**src/rtl/partial_energy_pkg.sv**
```systemverilog
// Shared types and helpers for the time-multiplexed single-spin energy calculator.
//   state_e    : controller states (idle / accumulate / result held)
//   prod_w     : width of one signed spin*J product (one guard bit so -(-2^(BITJ-1)) is exact)
//   acc_w      : accumulator width, wide enough that no internal overflow can occur
//   msb_index  : position of the highest set bit (0 for a zero input)
//   saturate   : clip a wide signed value to an L-bit signed range and flag the clip
package partial_energy_pkg;

  typedef enum logic [1:0] {StIdle, StAcc, StDone} state_e;

  // Width used for the final sum before saturation.
  localparam int unsigned CalcW = 64;

  typedef struct packed {
    logic                    ovf;
    logic signed [CalcW-1:0] val;
  } sat_t;

  function automatic int unsigned prod_w(input int unsigned bitj);
    return bitj + 1;
  endfunction

  function automatic int unsigned acc_w(input int unsigned bitj, input int unsigned dataspin,
                                        input int unsigned scaling_bit, input int unsigned bith);
    return prod_w(bitj) + unsigned'($clog2(dataspin)) + scaling_bit + bith;
  endfunction

  function automatic logic [4:0] msb_index(input logic [31:0] v);
    logic [4:0] idx;
    idx = '0;
    for (int i = 0; i < 32; i++) begin
      if (v[i]) idx = 5'(i);
    end
    return idx;
  endfunction

  function automatic sat_t saturate(input logic signed [CalcW-1:0] v, input int unsigned l);
    logic signed [CalcW-1:0] hi;
    logic signed [CalcW-1:0] lo;
    sat_t                    r;
    hi    = (64'sd1 <<< (l - 1)) - 64'sd1;
    lo    = -(64'sd1 <<< (l - 1));
    r.ovf = 1'b0;
    r.val = v;
    if (v > hi) begin
      r.val = hi;
      r.ovf = 1'b1;
    end else if (v < lo) begin
      r.val = lo;
      r.ovf = 1'b1;
    end
    return r;
  endfunction

endpackage

```
**src/rtl/partial_energy_seq_if.sv**
```systemverilog
// Stream bundle of partial_energy_seq: config offer, weight-chunk stream and result stream.
//   master : the side that offers config/chunks and accepts results (reader / monitor)
//   slave  : the energy calculator itself
interface partial_energy_seq_if #(
  parameter int unsigned BITJ             = 4,
  parameter int unsigned BITH             = 4,
  parameter int unsigned DATASPIN         = 256,
  parameter int unsigned PAR              = 16,
  parameter int unsigned SCALING_BIT      = 5,
  parameter int unsigned LOCAL_ENERGY_BIT = 16
);

  logic                        cfg_valid_i;
  logic                        cfg_ready_o;
  logic [DATASPIN-1:0]         spin_i;
  logic                        current_spin_i;
  logic [BITH-1:0]             hbias_i;
  logic [SCALING_BIT-1:0]      hscaling_i;
  logic                        w_valid_i;
  logic                        w_ready_o;
  logic [PAR*BITJ-1:0]         weight_i;
  logic                        energy_valid_o;
  logic                        energy_ready_i;
  logic [LOCAL_ENERGY_BIT-1:0] energy_o;
  logic                        overflow_o;

  modport master (
    output cfg_valid_i, spin_i, current_spin_i, hbias_i, hscaling_i,
    output w_valid_i, weight_i, energy_ready_i,
    input  cfg_ready_o, w_ready_o, energy_valid_o, energy_o, overflow_o
  );

  modport slave (
    input  cfg_valid_i, spin_i, current_spin_i, hbias_i, hscaling_i,
    input  w_valid_i, weight_i, energy_ready_i,
    output cfg_ready_o, w_ready_o, energy_valid_o, energy_o, overflow_o
  );

endinterface

```
**src/rtl/adder_tree.sv**
```systemverilog
// Signed reduction of N packed W-bit operands.
//   operands_i : N operands, operand i at bits [(i+1)*W-1 -: W]
//   sum_o      : signed sum, OW bits (default grows by clog2(N) so it cannot overflow)
module adder_tree #(
  parameter int unsigned N  = 4,
  parameter int unsigned W  = 5,
  parameter int unsigned OW = W + $clog2(N)
) (
  input  logic [N*W-1:0]      operands_i,
  output logic signed [OW-1:0] sum_o
);

  // Written as a chain; synthesis rebalances it into a tree.
  always_comb begin
    sum_o = '0;
    for (int i = 0; i < int'(N); i++) begin
      sum_o = sum_o + OW'(signed'(operands_i[i*W +: W]));
    end
  end

endmodule

```
**src/rtl/chunk_mac.sv**
```systemverilog
// Combinational multiply-accumulate of one chunk: sum over j of (s_j ? J_j : -J_j).
//   weight_i : PAR signed J values, weight j at bits [(j+1)*BITJ-1 -: BITJ]
//   spin_i   : PAR spins, 1 = +1, 0 = -1
//   sum_o    : signed chunk sum
module chunk_mac import partial_energy_pkg::*; #(
  parameter int unsigned BITJ  = 4,
  parameter int unsigned PAR   = 16,
  parameter int unsigned PRODW = prod_w(BITJ),
  parameter int unsigned SUMW  = PRODW + $clog2(PAR)
) (
  input  logic [PAR*BITJ-1:0]  weight_i,
  input  logic [PAR-1:0]       spin_i,
  output logic signed [SUMW-1:0] sum_o
);

  logic [PAR*PRODW-1:0] prod;

  // Negation happens after widening, so the most negative J negates exactly.
  always_comb begin
    prod = '0;
    for (int j = 0; j < int'(PAR); j++) begin
      prod[j*PRODW +: PRODW] = spin_i[j] ?  PRODW'(signed'(weight_i[j*BITJ +: BITJ]))
                                         : -PRODW'(signed'(weight_i[j*BITJ +: BITJ]));
    end
  end

  adder_tree #(
    .N (PAR),
    .W (PRODW),
    .OW(SUMW)
  ) u_adder_tree (
    .operands_i(prod),
    .sum_o     (sum_o)
  );

endmodule

```
**src/rtl/partial_energy_seq.sv**
```systemverilog
// Time-multiplexed single-spin local energy: sigma_c * (sum_i s_i*J_i + h*scale).
// The J row arrives as NCHUNK chunks of PAR weights; the result is saturated to
// LOCAL_ENERGY_BIT bits and held until the consumer accepts it.
//   clk_i, rst_i : clock, synchronous active-high reset
//   bus (slave)  : config offer (spins, sigma, h, hscaling), weight-chunk stream,
//                  result stream (energy_o, overflow_o)
module partial_energy_seq import partial_energy_pkg::*; #(
  parameter int unsigned BITJ             = 4,
  parameter int unsigned BITH             = 4,
  parameter int unsigned DATASPIN         = 256,
  parameter int unsigned PAR              = 16,
  parameter int unsigned SCALING_BIT      = 5,
  parameter int unsigned LOCAL_ENERGY_BIT = 16
) (
  input logic                 clk_i,
  input logic                 rst_i,
  partial_energy_seq_if.slave bus
);

  localparam int unsigned NCHUNK = DATASPIN / PAR;
  localparam int unsigned PRODW  = prod_w(BITJ);
  localparam int unsigned ACCW   = acc_w(BITJ, DATASPIN, SCALING_BIT, BITH);
  localparam int unsigned SUMW   = PRODW + $clog2(PAR);
  localparam int unsigned KW     = (NCHUNK > 1) ? $clog2(NCHUNK) : 1;

  if (DATASPIN % PAR != 0) begin : g_par_check
    $error("DATASPIN must be a multiple of PAR");
  end

  state_e                      state_q, state_d;
  logic [KW-1:0]               k_q, k_d;
  logic signed [ACCW-1:0]      acc_q, acc_d;
  logic [DATASPIN-1:0]         spin_q, spin_d;
  logic                        sigma_q, sigma_d;
  logic signed [BITH-1:0]      h_q, h_d;
  logic [SCALING_BIT-1:0]      hs_q, hs_d;
  logic [LOCAL_ENERGY_BIT-1:0] energy_q, energy_d;
  logic                        ovf_q, ovf_d;

  logic [31:0]             chunk_base;
  logic [PAR-1:0]          spin_chunk;
  logic signed [SUMW-1:0]  chunk_sum;
  logic signed [CalcW-1:0] e_raw;
  logic signed [CalcW-1:0] e_signed;
  sat_t                    sat;
  logic                    last_chunk;
  logic                    unused_sat;

  assign chunk_base = 32'(k_q) * PAR;
  assign spin_chunk = PAR'(spin_q >> chunk_base);
  assign last_chunk = (k_q == KW'(NCHUNK - 1));

  chunk_mac #(
    .BITJ (BITJ),
    .PAR  (PAR),
    .PRODW(PRODW),
    .SUMW (SUMW)
  ) u_chunk_mac (
    .weight_i(bus.weight_i),
    .spin_i  (spin_chunk),
    .sum_o   (chunk_sum)
  );

  // Final value uses the last chunk directly so the result registers on the same edge.
  always_comb begin
    e_raw    = CalcW'(acc_q) + CalcW'(chunk_sum)
             + (CalcW'(h_q) <<< msb_index(32'(hs_q)));
    e_signed = sigma_q ? e_raw : -e_raw;
    sat      = saturate(e_signed, LOCAL_ENERGY_BIT);
  end

  assign unused_sat = ^sat.val[CalcW-1:LOCAL_ENERGY_BIT];

  always_comb begin
    state_d  = state_q;
    k_d      = k_q;
    acc_d    = acc_q;
    spin_d   = spin_q;
    sigma_d  = sigma_q;
    h_d      = h_q;
    hs_d     = hs_q;
    energy_d = energy_q;
    ovf_d    = ovf_q;
    unique case (state_q)
      StIdle: begin
        if (bus.cfg_valid_i) begin
          spin_d  = bus.spin_i;
          sigma_d = bus.current_spin_i;
          h_d     = bus.hbias_i;
          hs_d    = bus.hscaling_i;
          acc_d   = '0;
          k_d     = '0;
          state_d = StAcc;
        end
      end
      StAcc: begin
        if (bus.w_valid_i) begin
          if (last_chunk) begin
            energy_d = sat.val[LOCAL_ENERGY_BIT-1:0];
            ovf_d    = sat.ovf;
            acc_d    = '0;
            k_d      = '0;
            state_d  = StDone;
          end else begin
            acc_d = acc_q + ACCW'(chunk_sum);
            k_d   = k_q + KW'(1);
          end
        end
      end
      StDone: begin
        if (bus.energy_ready_i) state_d = StIdle;
      end
      default: state_d = StIdle;
    endcase
  end

  always_ff @(posedge clk_i) begin
    if (rst_i) begin
      state_q  <= StIdle;
      k_q      <= '0;
      acc_q    <= '0;
      spin_q   <= '0;
      sigma_q  <= 1'b0;
      h_q      <= '0;
      hs_q     <= '0;
      energy_q <= '0;
      ovf_q    <= 1'b0;
    end else begin
      state_q  <= state_d;
      k_q      <= k_d;
      acc_q    <= acc_d;
      spin_q   <= spin_d;
      sigma_q  <= sigma_d;
      h_q      <= h_d;
      hs_q     <= hs_d;
      energy_q <= energy_d;
      ovf_q    <= ovf_d;
    end
  end

  assign bus.cfg_ready_o    = (state_q == StIdle);
  assign bus.w_ready_o      = (state_q == StAcc);
  assign bus.energy_valid_o = (state_q == StDone);
  assign bus.energy_o       = energy_q;
  assign bus.overflow_o     = ovf_q;

endmodule
```
**src/flat_wrapper.sv**
```systemverilog
// flat-port wrapper written by rule: the top's interface ports become plain ports
module partial_energy_seq_flat import partial_energy_pkg::*;
#(
  parameter int unsigned BITJ             = 4,
  parameter int unsigned BITH             = 4,
  parameter int unsigned DATASPIN         = 256,
  parameter int unsigned PAR              = 16,
  parameter int unsigned SCALING_BIT      = 5,
  parameter int unsigned LOCAL_ENERGY_BIT = 16
)
  (clk_i, rst_i, bus_cfg_valid_i, bus_spin_i, bus_current_spin_i, bus_hbias_i, bus_hscaling_i, bus_w_valid_i, bus_weight_i, bus_energy_ready_i, bus_cfg_ready_o, bus_w_ready_o, bus_energy_valid_o, bus_energy_o, bus_overflow_o);
  partial_energy_seq_if #(.BITJ(BITJ), .BITH(BITH), .DATASPIN(DATASPIN), .PAR(PAR), .SCALING_BIT(SCALING_BIT), .LOCAL_ENERGY_BIT(LOCAL_ENERGY_BIT)) bus_i ();
  input logic clk_i;
  input logic rst_i;
  input wire logic [$bits(bus_i.cfg_valid_i)-1:0] bus_cfg_valid_i;
  input wire logic [$bits(bus_i.spin_i)-1:0] bus_spin_i;
  input wire logic [$bits(bus_i.current_spin_i)-1:0] bus_current_spin_i;
  input wire logic [$bits(bus_i.hbias_i)-1:0] bus_hbias_i;
  input wire logic [$bits(bus_i.hscaling_i)-1:0] bus_hscaling_i;
  input wire logic [$bits(bus_i.w_valid_i)-1:0] bus_w_valid_i;
  input wire logic [$bits(bus_i.weight_i)-1:0] bus_weight_i;
  input wire logic [$bits(bus_i.energy_ready_i)-1:0] bus_energy_ready_i;
  output wire logic [$bits(bus_i.cfg_ready_o)-1:0] bus_cfg_ready_o;
  output wire logic [$bits(bus_i.w_ready_o)-1:0] bus_w_ready_o;
  output wire logic [$bits(bus_i.energy_valid_o)-1:0] bus_energy_valid_o;
  output wire logic [$bits(bus_i.energy_o)-1:0] bus_energy_o;
  output wire logic [$bits(bus_i.overflow_o)-1:0] bus_overflow_o;
  assign bus_i.cfg_valid_i = bus_cfg_valid_i;
  assign bus_i.spin_i = bus_spin_i;
  assign bus_i.current_spin_i = bus_current_spin_i;
  assign bus_i.hbias_i = bus_hbias_i;
  assign bus_i.hscaling_i = bus_hscaling_i;
  assign bus_i.w_valid_i = bus_w_valid_i;
  assign bus_i.weight_i = bus_weight_i;
  assign bus_i.energy_ready_i = bus_energy_ready_i;
  assign bus_cfg_ready_o = bus_i.cfg_ready_o;
  assign bus_w_ready_o = bus_i.w_ready_o;
  assign bus_energy_valid_o = bus_i.energy_valid_o;
  assign bus_energy_o = bus_i.energy_o;
  assign bus_overflow_o = bus_i.overflow_o;
  partial_energy_seq #(.BITJ(BITJ), .BITH(BITH), .DATASPIN(DATASPIN), .PAR(PAR), .SCALING_BIT(SCALING_BIT), .LOCAL_ENERGY_BIT(LOCAL_ENERGY_BIT)) u_core (.clk_i(clk_i), .rst_i(rst_i), .bus(bus_i));
endmodule
```
**config.mk**
```make
export PLATFORM = asap7
export DESIGN_NAME = partial_energy_seq_flat
export DESIGN_NICKNAME = d
export VERILOG_FILES = /design/src/rtl/partial_energy_pkg.sv /design/src/rtl/partial_energy_seq_if.sv /design/src/rtl/adder_tree.sv /design/src/rtl/chunk_mac.sv /design/src/rtl/partial_energy_seq.sv /design/src/flat_wrapper.sv
export SDC_FILE = /design/constraint.sdc
export NUM_CORES = 1
export LEC_CHECK = 0
export BUFFER_PORTS_ARGS = -buffer_cell BUFx2_ASAP7_75t_R
export CAP_MARGIN = 40
export CORE_MARGIN = 0.5
export CORE_UTILIZATION = 54
export CORNER = BC
export DETAILED_ROUTE_END_ITERATION = 8
export PLACE_DENSITY = 0.78
export SETUP_SLACK_MARGIN = 15.0
export SLEW_MARGIN = 20
export SYNTH_ARGS = -nofsm -noshare
export SYNTH_HDL_FRONTEND = slang
export SYNTH_SLANG_ARGS = --single-unit
```
**constraint.sdc**
```tcl
# times in ps, capacitances in fF
create_clock -name clk_i -period 1380 [get_ports clk_i]
set_input_delay 138 -clock clk_i [delete_from_list [all_inputs] [get_ports clk_i]]
set_output_delay 138 -clock clk_i [all_outputs]
set_load 1 [all_outputs]
```
==> results.ini <==
[run_status]
status=complete, no violations

[sta]
fin_setup_tns_ps=0
fin_crit_sh_pct=96.93
fmax_mhz=747.6
rsz0062_at_grt=false
slew_viol_final=0
worst_slew_pin_slew_ps=241.7
timing.final.crit_period_ps=1338
slew_headroom_pct=24.45
finalClockSkew_ps=8.314
setup_violations=0
setup_slack_ps=42.32
finalHoldViolations=0

[final_layout]
final_nets=3481
fillers=3240
drive_gt1_share_pct=43.86
diodes=0
multi_input_area_um2=224.1
final_core_util_pct=59.82
syn2layout_area_growth_pct=9.875
seq_area_um2=90.44

[global_route]
grt_start_max_net_pins=153
overflow=0
grtUsageTotal_pct=14.17
grt_pass1_wl_mm=12.86
grt_pass1_vias=24880

[route]
dr.first_iter.drc_count=911
ant_nets=0
routedWlPerCell_um=2.574
drt-total-wl_mm=8.529
drt_pre_antenna_iters=8
drc=0
routed-via-count=27520
viasPerCell=8.306

[logic_synthesis]
syn-num-nets=3236
ys.flop_type=DFFHQNx1
synth_area_um2=344.7
synth-seq-cells=310
synth_top_area_cell=DFFHQNx1
synth_top_area_share_pct=26.22
ys_warn_count=1
synthArstFlopShare_pct=0
synthTopCellsByCount=430 x OA211x2, 336 x NAND2x1, 310 x DFFHQNx1, 310 x INVx1, 235 x AO21x1
seq_area_frac_synth_pct=26.22
synth_cell_type_count=49
synth.avg_cell_area_um2=0.1220
yosys.cell_count.top_type=OA211x2
syn_inst=2826
synthTopCellsByArea=DFFHQNx1 26%, OA211x2 15%, NAND2x1 8.5%

[floorplan]
start_util_pct=54.44
die_area_um2=689.9
core_um2=633.2
die_y_um=26.27
rows=93
die_w_um=26.27
io_pins=355

[clocking]
cts_hold_buf=0
cts_sinks=310
cts_made_buffers=18
cts_tree=done
cts_buffer_depth=3
cts.clk_slew.worst_paths_ps=19
htreeDepth=1
cts_root_buffer=BUFx8
clk_latency_ps=72

[critical_path]
reg2reg_from=u_core.k_q[0]$_SDFFE_PP0P_
path_common_cell=FAx1
cpMaxStageDelayCell=FAx1
slowest_delay_ps=56
worst-path-max-fanout=78
cp.depth=48
cp.arrival_ps=1404
critPathBufInv=10
reg2reg_slack_ps=42
critPathTopFamily=adder cells
cp-start-kind=flop
reg2reg_depth=48
required_ps=1446
critPathKind=flop to flop
crit_path_end_kind=flop
reg2reg_to=u_core.bus.overflow_o$_SDFFE_PP0P_

[min_path]
hold_class=flop to flop
hold-path-endpoint=u_core.bus.energy_o[15]$_SDFFE_PP0P_
worstHoldStart=u_core.bus.energy_o[15]$_SDFFE_PP0P_
holdPathStages=2

[placed_design]
io_buffers=353
post-place-ws_ps=-13.76
place_congestion=0.6202
dp_hpwl_mm=6.388

[job]
cap_violations=0

[routing by layer]
| metal | vias up | routed length (um) | part of all wire, % | track usage (%) |
|---|---|---|---|---|
| M7 | - | 0 | 0 | 0 |
| M2 | 14880 | 2827 | 33 | 32.18 |
| M4 | 288 | 1065 | 12 | 3.278 |
| M6 | 0 | 0 | 0 | 0 |
| M1 | 10250 | - | - | - |
| M3 | 2104 | 4343 | 51 | 30.18 |
| M5 | 0 | 292 | 3.4 | 3.002 |
[sequential cells by signal (all words and copies together) (netlist names)]
register	count
u_core.spin_q	256
u_core.state_q	2
u_core.acc_q	22
u_core.h_q	4
u_core.k_q	4
u_core.hs_q	4
u_core.sigma_q	1
u_core.bus.overflow_o	1
u_core.bus.energy_o	16
[final cells by class]
type | instances | share of cell area [%]
Clock buffer | 25 | 1.778
Timing Repair Buffer | 446 | 9.619
Multi-Input combinational cell | 1985 | 59.17
Inverter | 310 | 3.587
Clock inverter | 4 | 0.1771
Tap cell | 233 | 1.794
Sequential cell | 310 | 23.88
[logic make-up (layout without fill, tap and decap cells)]
| group | after synthesis | after routing | share of synthesized area (%) |
|---|---|---|---|
| AO/OA/AOI/OAI | 910 | 911 | 30.21 |
| AND/OR/NAND/NOR | 808 | 808 | 21.63 |
| buffers and inverters | 532 | 785 | 8.843 |
| flip-flops | 310 | 310 | 26.22 |
| XOR/XNOR | 164 | 164 | 7.634 |
| adder cells (fa/ha/maj) | 102 | 102 | 5.468 |
[how the worst max path moves through the flow]
stage                                from                                    to  slack [ps]
4_1_cts        u_core.k_q[1]$_SDFFE_PP0P_    u_core.bus.overflow_o$_SDFFE_PP0P_          15
3_3_place_gp   u_core.k_q[1]$_SDFFE_PP0P_  u_core.bus.energy_o[13]$_SDFFE_PP0P_          -5
5_1_grt        u_core.k_q[0]$_SDFFE_PP0P_  u_core.bus.energy_o[15]$_SDFFE_PP0P_          15
6_report       u_core.k_q[0]$_SDFFE_PP0P_    u_core.bus.overflow_o$_SDFFE_PP0P_          42
3_5_place_dp   u_core.k_q[1]$_SDFFE_PP0P_    u_core.bus.overflow_o$_SDFFE_PP0P_         -14
2_1_floorplan  u_core.k_q[1]$_SDFFE_PP0P_  u_core.bus.energy_o[10]$_SDFFE_PP0P_          44
[metrics by stage]
stage,hold slack [ps],cell area [um2],cells
5_1_grt,51.47,378.8,3313
3_5_place_dp,49.02,367.8,3248
4_1_cts,49.43,375.7,3283
6_report,49.05,378.8,3313
3_3_place_gp,47.92,366.5,3244
2_1_floorplan,47.00,344.7,2826
[worst min-delay path, cell delays in order, from the launching register on]
cell,delay [ps]
DFFHQNx1,35
INVx1,9
AO32x1,17
[what timing repair did]
action | CTS | global route
cloned | 0 | 1
setup buffers | 6 | 28
pin swaps | 4 | 26
gates resized for setup | 0 | 6
endpoints found under the setup margin | 17 | 17
[placed cells by master, fill, tap and decap left out, types with 18 or more instances in the layout]
cell type,count
XNOR2x2,119
AND3x1,70
XOR2x2,44
AND4x1,27
OA21x2,75
AO21x1,233
AND5x1,19
AOI21x1,30
BUFx6f,18
FAx1,75
DFFHQNx1,308
OR3x1,111
OA211x2,430
INVx1,309
BUFx3,69
NAND2x1,336
NOR2x1,48
OAI21x1,29
OR4x1,32
OR2x2,35
AND2x2,85
BUFx16f,20
BUFx2,355
MAJx2,27
Power is left out: the tool's default activity adds up to more than one toggle a clock period on the data nets, which glitch-free logic cannot reach.
